[config.mk]
export PLATFORM = ihp-sg13g2
export DESIGN_NAME = dmem_arbiter
export DESIGN_NICKNAME = d
export VERILOG_FILES = /design/src/rtl/dmem_arb_pkg.sv /design/src/rtl/dmem_arbiter_rr_pick2.sv /design/src/rtl/dmem_arbiter.sv
export SDC_FILE = /design/constraint.sdc
export NUM_CORES = 1
export LEC_CHECK = 0
export BUFFER_PORTS_ARGS = -buffer_cell sg13g2_buf_2
export CAP_MARGIN = 20
export CORE_UTILIZATION = 51
export CTS_CLUSTER_SIZE = 7
export DETAILED_ROUTE_END_ITERATION = 8
export PLACE_DENSITY = 0.89
export SETUP_SLACK_MARGIN = 0.15
export SYNTH_ARGS = -nofsm -noshare
export SYNTH_HDL_FRONTEND = slang
export SYNTH_SLANG_ARGS = --single-unit
[constraint.sdc]
create_clock -name clk -period 2.3 [get_ports clk]
set_input_delay 0.575 -clock clk [delete_from_list [all_inputs] [get_ports clk]]
set_output_delay 0.575 -clock clk [all_outputs]
set_load 0.03 [all_outputs]
[src/rtl/dmem_arb_pkg.sv]
`default_nettype none
// ============================================================================
// Module      : dmem_arb_pkg
// Description : Shared definitions for the DMEM two-master arbiter: FSM state
//               encoding, master identifiers and the MMIO select bit index.
// Revision    : 1.0 - initial release
// ============================================================================
package dmem_arb_pkg;

    // FSM state encoding (IDLE = no owner, OWNx = master x holds a lock)
    typedef logic [1:0] state_t;
    localparam state_t IDLE = 2'd0;
    localparam state_t OWN0 = 2'd1;
    localparam state_t OWN1 = 2'd2;

    // Master identifiers, also used as the one-hot grant bit index
    localparam logic M0 = 1'b0;
    localparam logic M1 = 1'b1;

    // Address bit that selects the MMIO space; it is passed through untouched
    localparam int MMIO_BIT = 31;

endpackage : dmem_arb_pkg
`default_nettype wire

[src/rtl/dmem_arbiter_rr_pick2.sv]
`default_nettype none
// ============================================================================
// Module      : rr_pick2
// Description : Combinational 2-way round-robin pick with lock ownership and
//               a starvation override.
//   req0/req1 : requests from master 0 / master 1
//   rr_last   : id of the master granted most recently (tie-break history)
//   own_vld   : a master currently owns the port (locked)
//   own_id    : id of the owner when own_vld = 1
//   starve    : owner has used up its burst allowance
//   gnt[1:0]  : one-hot grant, bit 0 = master 0, bit 1 = master 1
// Revision    : 1.0 - initial release
// ============================================================================
module rr_pick2 (
    input  logic       req0,
    input  logic       req1,
    input  logic       rr_last,
    input  logic       own_vld,
    input  logic       own_id,
    input  logic       starve,
    output logic [1:0] gnt
);

    logic w_own_req;
    logic w_oth_req;

    assign w_own_req = own_id ? req1 : req0;
    assign w_oth_req = own_id ? req0 : req1;

    always_comb begin
        gnt = 2'b00;
        if (own_vld) begin
            // The waiting master wins when the owner is idle this cycle or
            // has exhausted its burst allowance.
            if (w_oth_req && (starve || !w_own_req)) begin
                gnt = own_id ? 2'b01 : 2'b10;
            end else if (w_own_req) begin
                gnt = own_id ? 2'b10 : 2'b01;
            end
        end else if (req0 && req1) begin
            // Tie: the master that was not served last goes first
            gnt = rr_last ? 2'b01 : 2'b10;
        end else begin
            gnt = {req1, req0};
        end
    end

endmodule : rr_pick2
`default_nettype wire

[src/rtl/dmem_arbiter.sv]
`default_nettype none
// ============================================================================
// Module      : dmem_arbiter
// Description : Shares the single DMEM port between master 0 (CPU load/store)
//               and master 1 (debug loader / DMA). One access is granted per
//               cycle; read data comes back one cycle later with a valid
//               strobe to the master that issued the read.
//   clk, rst              : clock, synchronous active-high reset
//   mX_req/we/addr/wdata  : master X request, write flag, address, data
//   mX_lock               : master X asks to keep ownership
//   mX_gnt                : master X accepted this cycle (combinational)
//   mX_rvalid / mX_rdata  : read return for master X
//   mem_we/ask_addr/wdata : DMEM access port (combinational from winner)
//   mem_fetch_addr        : DMEM read-mux address, registered read address
//   mem_rdata             : DMEM read data, one cycle after the ask
// Revision    : 1.0 - initial release
// ============================================================================
module dmem_arbiter
    import dmem_arb_pkg::*;
#(
    parameter int ADDR_W    = 32,
    parameter int DATA_W    = 32,
    parameter int MAX_BURST = 8
) (
    input  logic              clk,
    input  logic              rst,
    input  logic              m0_req,
    input  logic              m0_we,
    input  logic [ADDR_W-1:0] m0_addr,
    input  logic [DATA_W-1:0] m0_wdata,
    input  logic              m0_lock,
    output logic              m0_gnt,
    output logic              m0_rvalid,
    output logic [DATA_W-1:0] m0_rdata,
    input  logic              m1_req,
    input  logic              m1_we,
    input  logic [ADDR_W-1:0] m1_addr,
    input  logic [DATA_W-1:0] m1_wdata,
    input  logic              m1_lock,
    output logic              m1_gnt,
    output logic              m1_rvalid,
    output logic [DATA_W-1:0] m1_rdata,
    output logic              mem_we,
    output logic [ADDR_W-1:0] mem_ask_addr,
    output logic [ADDR_W-1:0] mem_fetch_addr,
    output logic [DATA_W-1:0] mem_wdata,
    input  logic [DATA_W-1:0] mem_rdata
);

    localparam logic [7:0] c_max_burst = MAX_BURST[7:0];

    state_t            r_state;
    logic              r_rr_last;
    logic [7:0]        r_burst_cnt;
    logic [ADDR_W-1:0] r_fetch_addr;
    logic [ADDR_W-1:0] r_ask_addr;
    logic [DATA_W-1:0] r_wdata;
    logic              r_rd_pend;
    logic              r_rd_id;

    logic              w_own_vld;
    logic              w_own_id;
    logic              w_starve;
    logic [1:0]        w_pick;
    logic [1:0]        w_gnt;
    logic              w_any;
    logic              w_win;
    logic              w_win_we;
    logic              w_win_lock;
    logic [ADDR_W-1:0] w_win_addr;
    logic [DATA_W-1:0] w_win_wdata;
    logic              w_win_other_req;
    logic              w_hold;
    logic              w_cnt_up;
    state_t            w_state_nxt;

    assign w_own_vld = (r_state != IDLE);
    assign w_own_id  = (r_state == OWN1);
    assign w_starve  = (r_burst_cnt == c_max_burst);

    rr_pick2 u_pick (
        .req0    (m0_req),
        .req1    (m1_req),
        .rr_last (r_rr_last),
        .own_vld (w_own_vld),
        .own_id  (w_own_id),
        .starve  (w_starve),
        .gnt     (w_pick)
    );

    // No grant can be issued while reset is asserted
    assign w_gnt = rst ? 2'b00 : w_pick;
    assign w_any = |w_gnt;
    assign w_win = w_gnt[1];

    assign w_win_we        = w_win ? m1_we    : m0_we;
    assign w_win_lock      = w_win ? m1_lock  : m0_lock;
    assign w_win_addr      = w_win ? m1_addr  : m0_addr;
    assign w_win_wdata     = w_win ? m1_wdata : m0_wdata;
    assign w_win_other_req = w_win ? m0_req   : m1_req;

    // A grant counts toward the burst when it goes to the owner, or when it
    // is the grant that takes the lock; it only counts while the other
    // master is waiting.
    assign w_hold   = w_any && (w_own_vld ? (w_win == w_own_id) : w_win_lock);
    assign w_cnt_up = w_hold && w_win_other_req;

    always_comb begin
        w_state_nxt = r_state;
        if (w_any) begin
            if (!w_own_vld) begin
                w_state_nxt = w_win_lock ? (w_win ? OWN1 : OWN0) : IDLE;
            end else if (w_win == w_own_id) begin
                w_state_nxt = w_win_lock ? r_state : IDLE;
            end else begin
                // Other master got in (idle gap or starvation): lock is lost
                w_state_nxt = IDLE;
            end
        end
    end

    always_ff @(posedge clk) begin
        if (rst) begin
            r_state      <= IDLE;
            r_rr_last    <= M1;
            r_burst_cnt  <= 8'd0;
            r_fetch_addr <= '0;
            r_ask_addr   <= '0;
            r_wdata      <= '0;
            r_rd_pend    <= 1'b0;
            r_rd_id      <= M0;
        end else begin
            r_state     <= w_state_nxt;
            r_burst_cnt <= w_cnt_up ? (r_burst_cnt + 8'd1) : 8'd0;
            r_rd_pend   <= w_any && !w_win_we;
            if (w_any) begin
                r_rr_last  <= w_win;
                r_ask_addr <= w_win_addr;
                r_wdata    <= w_win_wdata;
            end
            if (w_any && !w_win_we) begin
                r_fetch_addr <= w_win_addr;
                r_rd_id      <= w_win;
            end
        end
    end

    assign m0_gnt = w_gnt[0];
    assign m1_gnt = w_gnt[1];

    // Ask address and write data hold their last granted value when idle
    assign mem_we         = w_any && w_win_we;
    assign mem_ask_addr   = w_any ? w_win_addr  : r_ask_addr;
    assign mem_wdata      = w_any ? w_win_wdata : r_wdata;
    assign mem_fetch_addr = r_fetch_addr;

    // Gating with rst drops a read that was pending when reset arrived
    assign m0_rvalid = !rst && r_rd_pend && (r_rd_id == M0);
    assign m1_rvalid = !rst && r_rd_pend && (r_rd_id == M1);
    assign m0_rdata  = m0_rvalid ? mem_rdata : '0;
    assign m1_rdata  = m1_rvalid ? mem_rdata : '0;

endmodule : dmem_arbiter
`default_nettype wire

==> results of run 1 <==
[how the worst min path moves through the flow]
stage | end | slack [ns] | depth (start not counted)
floorplan | r_ask_addr[17] | 0.27 | 2
finish | r_wdata[27] | 0.29 | 2
global route | r_wdata[7] | 0.31 | 2
CTS | r_wdata[29] | 0.30 | 2
global placement | r_wdata[30] | 0.28 | 2
detailed placement | r_wdata[27] | 0.29 | 2
[cell type report]
type | instances | share of cell area [%]
flip-flops and latches | 109 | 28.30
clock inverters | 3 | 0.08643
inverters | 38 | 1.104
repair buffers | 506 | 26.61
clock buffers | 17 | 3.966
tie cells | 109 | 4.187
multi-input cells | 717 | 35.74
[layer usage]
layer	global-route usage (%)	vias to the layer above
Metal2	32.48	3997
Metal3	20.15	397
Metal1	-	4393
Metal4	0.3938	5
Metal5	0	-
[state kept, by name, indices dropped and copies added, names as in the netlist]
signal	count
r_burst_cnt	8
r_ask_addr	32
r_rr_last	1
r_rd_id	1
r_wdata	32
r_rd_pend	1
mem_fetch_addr	32
r_state	2
[metrics by stage]
step	std cells	cell area, um2	hold slack, ns
6_report	1499	18890	0.2923
5_1_grt	1499	18890	0.3065
4_1_cts	1490	18540	0.2966
3_5_place_dp	1453	17220	0.2871
3_3_place_gp	1452	17210	0.2790
2_1_floorplan	1069	13970	0.2694
[where the power goes]
part           internal [W]  total (W)  switching (W)
registers           0.00279    0.00285      0.0000670
clock network       0.00104    0.00158       0.000540
logic              0.000507    0.00129       0.000785
total               0.00434    0.00573        0.00139
[Yosys cell counts (3+ instances only)]
library cell	n	area share (%)
a21oi_1	135	9.3
nand2_1	135	7.4
o21ai_1	134	9.2
dfrbpq_1	109	40
a22oi_1	97	8.0
and2_1	71	4.9
buf_1	51	2.8
inv_1	37	1.5
nand2b_1	35	2.4
nor2b_1	34	2.3
nor4_1	32	2.6
buf_2	26	1.8
nor2_1	18	0.99
buf_8	9	1.6
buf_4	6	0.66
buf_16	4	1.4
nand3_1	4	0.28
xnor2_1	4	0.44
a21o_1	3	0.29
nor3_1	3	0.21
xor2_1	3	0.33
[cells by family (layout without fill, tap and decap cells)]
kind of cell | Yosys count | in the layout | synth area share (%)
and+or+nand+nor | 339 | 339 | 21.85
buffers and inverters | 134 | 564 | 9.825
AOI/OAI and AO/OA | 371 | 371 | 27.00
other | 1 | 109 | 0.05504
DFF | 109 | 109 | 40.50
xor gates and xnor gates | 7 | 7 | 0.7706
[timing repair]
item                                    CTS  global route
pin swaps                                60            29
endpoints found under the setup margin   66           113
hold buffers                              0             0
setup buffers                            17             9
gates resized for setup                  77            39
[tightest hold or removal path: cells and delay by family (launching register included)]
family           cells  cell delay (ns)
flip-flops           1             0.17
AND/OR/NAND/NOR      1             0.03
AO/OA/AOI/OAI        1             0.05
==> metrics.csv, run 1 <==
stage,metric,value,unit
outcome,status,"finished, violations left",
outcome,failing checks,"fanout limit, setup timing",
cells_and_area,layout net count,1666,
detailed_routing,Initial DRC Count,742,
detailed_routing,Metal3 routed WL,17.42,mm
global_route,remaining global-route overflow,0,
placed_design,gpl congestion,0.6581,
placed_design,DP Worst Slack,-0.07787,ns
worst_setup_path,CP bufs+invs,4,
cells_and_area,Fillers,1142,
worst_setup_path,critical path cell sequence,nor4_2 > nand3_1 > a21o_2 > o21ai_1 > inv_2 > buf_8 > buf_8 > a22oi_1 > o21ai_1 > buf_2,
cells_and_area,"commonest non-fill, non-tap cells in the layout","362 x buf_2, 134 x a21oi_1, 134 x o21ai_1",
power,total power divided by cell area,303.3,nW/um2
global_route,initial antenna violation count,0,
worst_setup_path,CP startpoint,r_burst_cnt[1],
cells_and_area,share of layout cells above drive strength 1,31.82,%
die,tap cell count,0,
detailed_routing,Metal2 wire length,19.32,mm
sta,setup ws final,-0.04912,ns
min_path,hold_sp,r_wdata[27],
die,core area,25450,um2
sta,final hold vios,0,
worst_setup_path,CP startpoint kind,flop,
global_route,GR Util All Layers,12.90,%
die,I/O Pins,333,
worst_setup_path,"Largest delay share family, worst path",compound AO/OA/AOI/OAI gates,
synth,Netlist Area Pre-Place,13190,um2
global_route,vias in the first global route,8467,
power,total power,0.005730,W
worst_setup_path,crit path capture type,output pin,
cells_and_area,fin util,74.23,%
clock_tree,root buffer cell,buf_8,
synth,"Top FF cell, synth",dfrbpq_1,
sta,f_max,425.7,MHz
synth,post-synth cell types,30,
worst_setup_path,Crit Path Class,flop to output pin,
sta,Setup Skew,0.004703,ns
worst_setup_path,Max stage delay on crit path,0.19,ns
detailed_routing,Routed WL,39.14,mm
detailed_routing,antenna-violating nets left,0,
synth,sequential cell area fraction in the yosys report,40.50,%
min_path,worst hold path class,flop to flop,
die,Die W,195.8,um
synth,"flops & latches, synth",109,
clock_tree,H-tree depth,4,
clock_tree,clock buffer depth,2,
worst_setup_path,Worst R2R Path Depth,16,
worst_setup_path,FF-to-FF setup slack,0.27,ns
sta,crit share post-route,102.1,%
global_route,first-pass GRT wire length,58.62,mm
placed_design,HPWL after detailed placement,31.10,mm
worst_setup_path,FF-to-FF Start,r_burst_cnt[1],
clock_tree,"Reg clk slew, reported paths",0.03,ns
clock_tree,Clock Sinks,109,
die,Initial Util,51.82,%
placed_design,IO Port Bufs,332,
worst_setup_path,CP max FO,8,
clock_tree,clock insertion delay at the later pin of the skew report,0.29,ns
sta,actual slew at the worst max-slew pin,0.3865,ns
clock_tree,CTS tree,built,
worst_setup_path,slowest library cell on the worst path,dfrbpq_2,
die,# rows,42,
detailed_routing,Metal4 WL,2.390,mm
cells_and_area,area grow syn2layout,43.25,%
synth,Synth Area per Inst,13.72,um2
clock_tree,CTS buffer count,17,
detailed_routing,top sig layer,Metal5,
detailed_routing,Wirelength per Cell,26.11,um
cells_and_area,area occupied by multi-input gates,6753,um2
worst_setup_path,end of the critical path,mem_ask_addr[30],
sta,Final Max Tran Viols,0,
die,Die Area,38340,um2
power,Max IR drop VDD,23.96,mV
worst_setup_path,FF-to-FF End,mem_fetch_addr[22],
global_route,pin count of the biggest net entering global routing,17,
run,number of max-cap violations,0,
worst_setup_path,Critical Path Stages,10,
cells_and_area,"most common cell after layout, fill and taps aside",buf_2,
synth,Yosys warnings,1,
sta,TNS Setup,-1.059,ns
detailed_routing,drt pass-1 iters,5,
detailed_routing,Remaining DRCs,0,
sta,max-fanout violation count,1,
worst_setup_path,Worst EP required,1.73,ns
detailed_routing,routed vias/inst,5.865,
cells_and_area,Antenna Cells,0,
sta,# setup viols final,57,
detailed_routing,Vias,8792,
sta,RSZ-0062 raised after global routing,true,
power,leak pwr,565.5,nW
die,die height,195.8,um
synth,Synth Instances,961,
cells_and_area,Sequential Area,5347,um2
worst_setup_path,Worst EP arrival,1.77,ns
sta,crit path time final,2.349,ns
sta,Slew headroom,84.58,%
(Power assumes the default switching activity.)
==> run 2, diff against run 1 <==
Settings changed: CTS_BUF_LIST from default to sg13g2_buf_16.
==> run 2 against run 1 <==
Net effect:
- the run still ends with fanout limit, setup timing unresolved
- utilization grew 0.78 points
- sequential power is essentially flat
- die area is the same
- clock power is essentially flat
- register-to-register slack lost 0.16 ns
- worst setup slack gained 0.021 ns
- flip-flop and latch count is the same
- combinational power is essentially flat
- via count grew 0.92%
- worst hold slack gained 0.00075 ns
- global-route usage grew 0.18 points
- non-clock buffer count grew 7
- largest power group unchanged
==> metrics.csv, run 2 (synthesis results as in run 1) <==
stage,metric,value,unit
sta,RSZ-0062 raised after global routing,true,
clock_tree,CTS tree,built,
global_route,GR Util All Layers,13.09,%
worst_setup_path,critical path cell sequence,nor4_2 > buf_1 > buf_1 > buf_1 > buf_2 > buf_2 > buf_2 > buf_2 > buf_2 > nand4_1 > nor2b_2 > nand2_2 > nor2_2 > a21o_1 > buf_8,
worst_setup_path,Worst EP required,1.73,ns
die,# rows,42,
placed_design,post-placement cell count,1453,
global_route,first-pass GRT wire length,59.26,mm
worst_setup_path,CP startpoint kind,flop,
power,Max IR drop VDD,24.31,mV
worst_setup_path,slowest library cell on the worst path,dfrbpq_2,
global_route,initial antenna violation count,0,
sta,f_max,429.5,MHz
sta,actual slew at the worst max-slew pin,0.4118,ns
placed_design,DP Worst Slack,-0.07787,ns
global_route,global-route Metal2 utilization,33.08,%
min_path,hold_sp,r_wdata[22],
placed_design,gpl congestion,0.6581,
worst_setup_path,FF-to-FF Start,r_burst_cnt[1],
clock_tree,"Reg clk slew, reported paths",0.03,ns
detailed_routing,Initial DRC Count,790,
cells_and_area,share of layout cells above drive strength 1,32.60,%
clock_tree,"Hold-fix buffers, CTS",0,
die,tap cell count,0,
detailed_routing,drt pass-1 iters,5,
cells_and_area,"most common cell after layout, fill and taps aside",buf_2,
clock_tree,H-tree depth,4,
clock_tree,clock insertion delay at the later pin of the skew report,0.21,ns
global_route,vias in the first global route,8488,
sta,max-fanout violation count,1,
worst_setup_path,crit path capture type,output pin,
detailed_routing,Routed WL,39.99,mm
cells_and_area,area grow syn2layout,44.77,%
outcome,status,"finished, violations left",
sta,crit path time final,2.328,ns
worst_setup_path,Max stage delay on crit path,0.19,ns
worst_setup_path,CP bufs+invs,9,
clock_tree,CTS buffer count,17,
global_route,Metal3 usage,20.24,%
worst_setup_path,"most used cell, CP",buf_2,
sta,Final Max Tran Viols,0,
clock_tree,clock buffer depth,2,
clock_tree,Clock Sinks,109,
worst_setup_path,Crit Path Class,flop to output pin,
min_path,worst hold path class,flop to flop,
global_route,GR peak layer,Metal2,
detailed_routing,Vias,8873,
placed_design,IO Port Bufs,332,
cells_and_area,layout net count,1673,
detailed_routing,routed vias/inst,5.892,
detailed_routing,antenna-violating nets left,0,
detailed_routing,Wirelength per Cell,26.55,um
sta,crit share post-route,101.2,%
worst_setup_path,Worst EP arrival,1.75,ns
die,core area,25450,um2
detailed_routing,Remaining DRCs,0,
global_route,pin count of the biggest net entering global routing,17,
cells_and_area,fin cells,1506,
outcome,failing checks,"fanout limit, setup timing",
power,total power divided by cell area,303.0,nW/um2
die,Initial Util,51.82,%
sta,Slew headroom,83.58,%
sta,# setup viols final,14,
run,number of max-cap violations,0,
global_route,remaining global-route overflow,0,
power,leak pwr,556.8,nW
die,Die W,195.8,um
placed_design,HPWL after detailed placement,31.10,mm
cells_and_area,Antenna Cells,0,
worst_setup_path,CP max FO,2,
die,die height,195.8,um
global_route,Metal4 Resource Use GR,0.5213,%
worst_setup_path,"Largest delay share family, worst path",buffers and inverters,
worst_setup_path,CP startpoint,r_burst_cnt[1],
sta,setup ws final,-0.02824,ns
die,I/O Pins,333,
sta,Setup Skew,0.004658,ns
die,Die Area,38340,um2
clock_tree,root buffer cell,buf_16,
cells_and_area,"commonest non-fill, non-tap cells in the layout","369 x buf_2, 134 x o21ai_1, 133 x a21oi_1",
sta,final hold vios,0,
run 2: changes by cell type in the layout (fill, tap and decap cells not counted):
cell / change
buf_16: +3
buf_1: -4
a21oi_2: +1
buf_2: +7
nor2_2: +1
a21oi_1: -1
buf_4: +1
nand2b_2: +1
nor2_1: -1
nand2b_1: -1
run 2: worst min-delay path, cell delays in order (launching register included):
cell      delay (ns)
dfrbpq_1        0.17
nand2_1         0.04
a21oi_1         0.05
run 2: final cells by class:
cell class                      count  area (um2)
Multi-Input combinational cell    717        6768
Fill cell                        1139        6359
Sequential cell                   109        5347
Timing Repair Buffer              513        5191
Tie cell                          109       791.1
Clock buffer                       17       771.1
Inverter                           38       208.7
Clock inverter                      3       16.33
run 2: repair_timing:
item | 4_1_cts | 5_1_grt
cloned | 0 | 0
endpoints found under the setup margin | 65 | 114
setup buffers | 19 | 14
gates resized for setup | 90 | 48
pin swaps | 65 | 51
run 2: worst paths after layout:
kind	depth (start not counted)	to	slack, ns
max reg2reg	18	mem_fetch_addr[22]	0.11
min	2	r_wdata[22]	0.29
max	15	mem_we	-0.03
min reg2reg	2	r_wdata[22]	0.29
run 2: report_power, final:
part / internal (W) / switching [W]
clock network: 0.00107 / 0.000542
logic: 0.000522 / 0.000794
registers: 0.00279 / 0.0000684
run 2: per-layer routing:
layer | vias up | routed length, um
Metal5 | - | 14
Metal4 | 4 | 2667
Metal2 | 4021 | 19680
Metal1 | 4406 | -
Metal3 | 442 | 17620
run 2: through the flow:
step | area, um2 | utilization, % | power, W | hold WS (ns) | setup TNS [ns]
2_1_floorplan | 13970 | - | 0.003582 | 0.2694 | 0
3_3_place_gp | 17210 | 67.62 | 0.004008 | 0.2790 | -0.1928
3_5_place_dp | 17220 | 67.65 | 0.004039 | 0.2871 | -1.144
4_1_cts | 18660 | 73.32 | 0.005723 | 0.2955 | 0
5_1_grt | 19090 | 75.01 | 0.005981 | 0.3055 | -8.793
6_report | 19090 | 75.01 | 0.005786 | 0.2931 | -0.1820
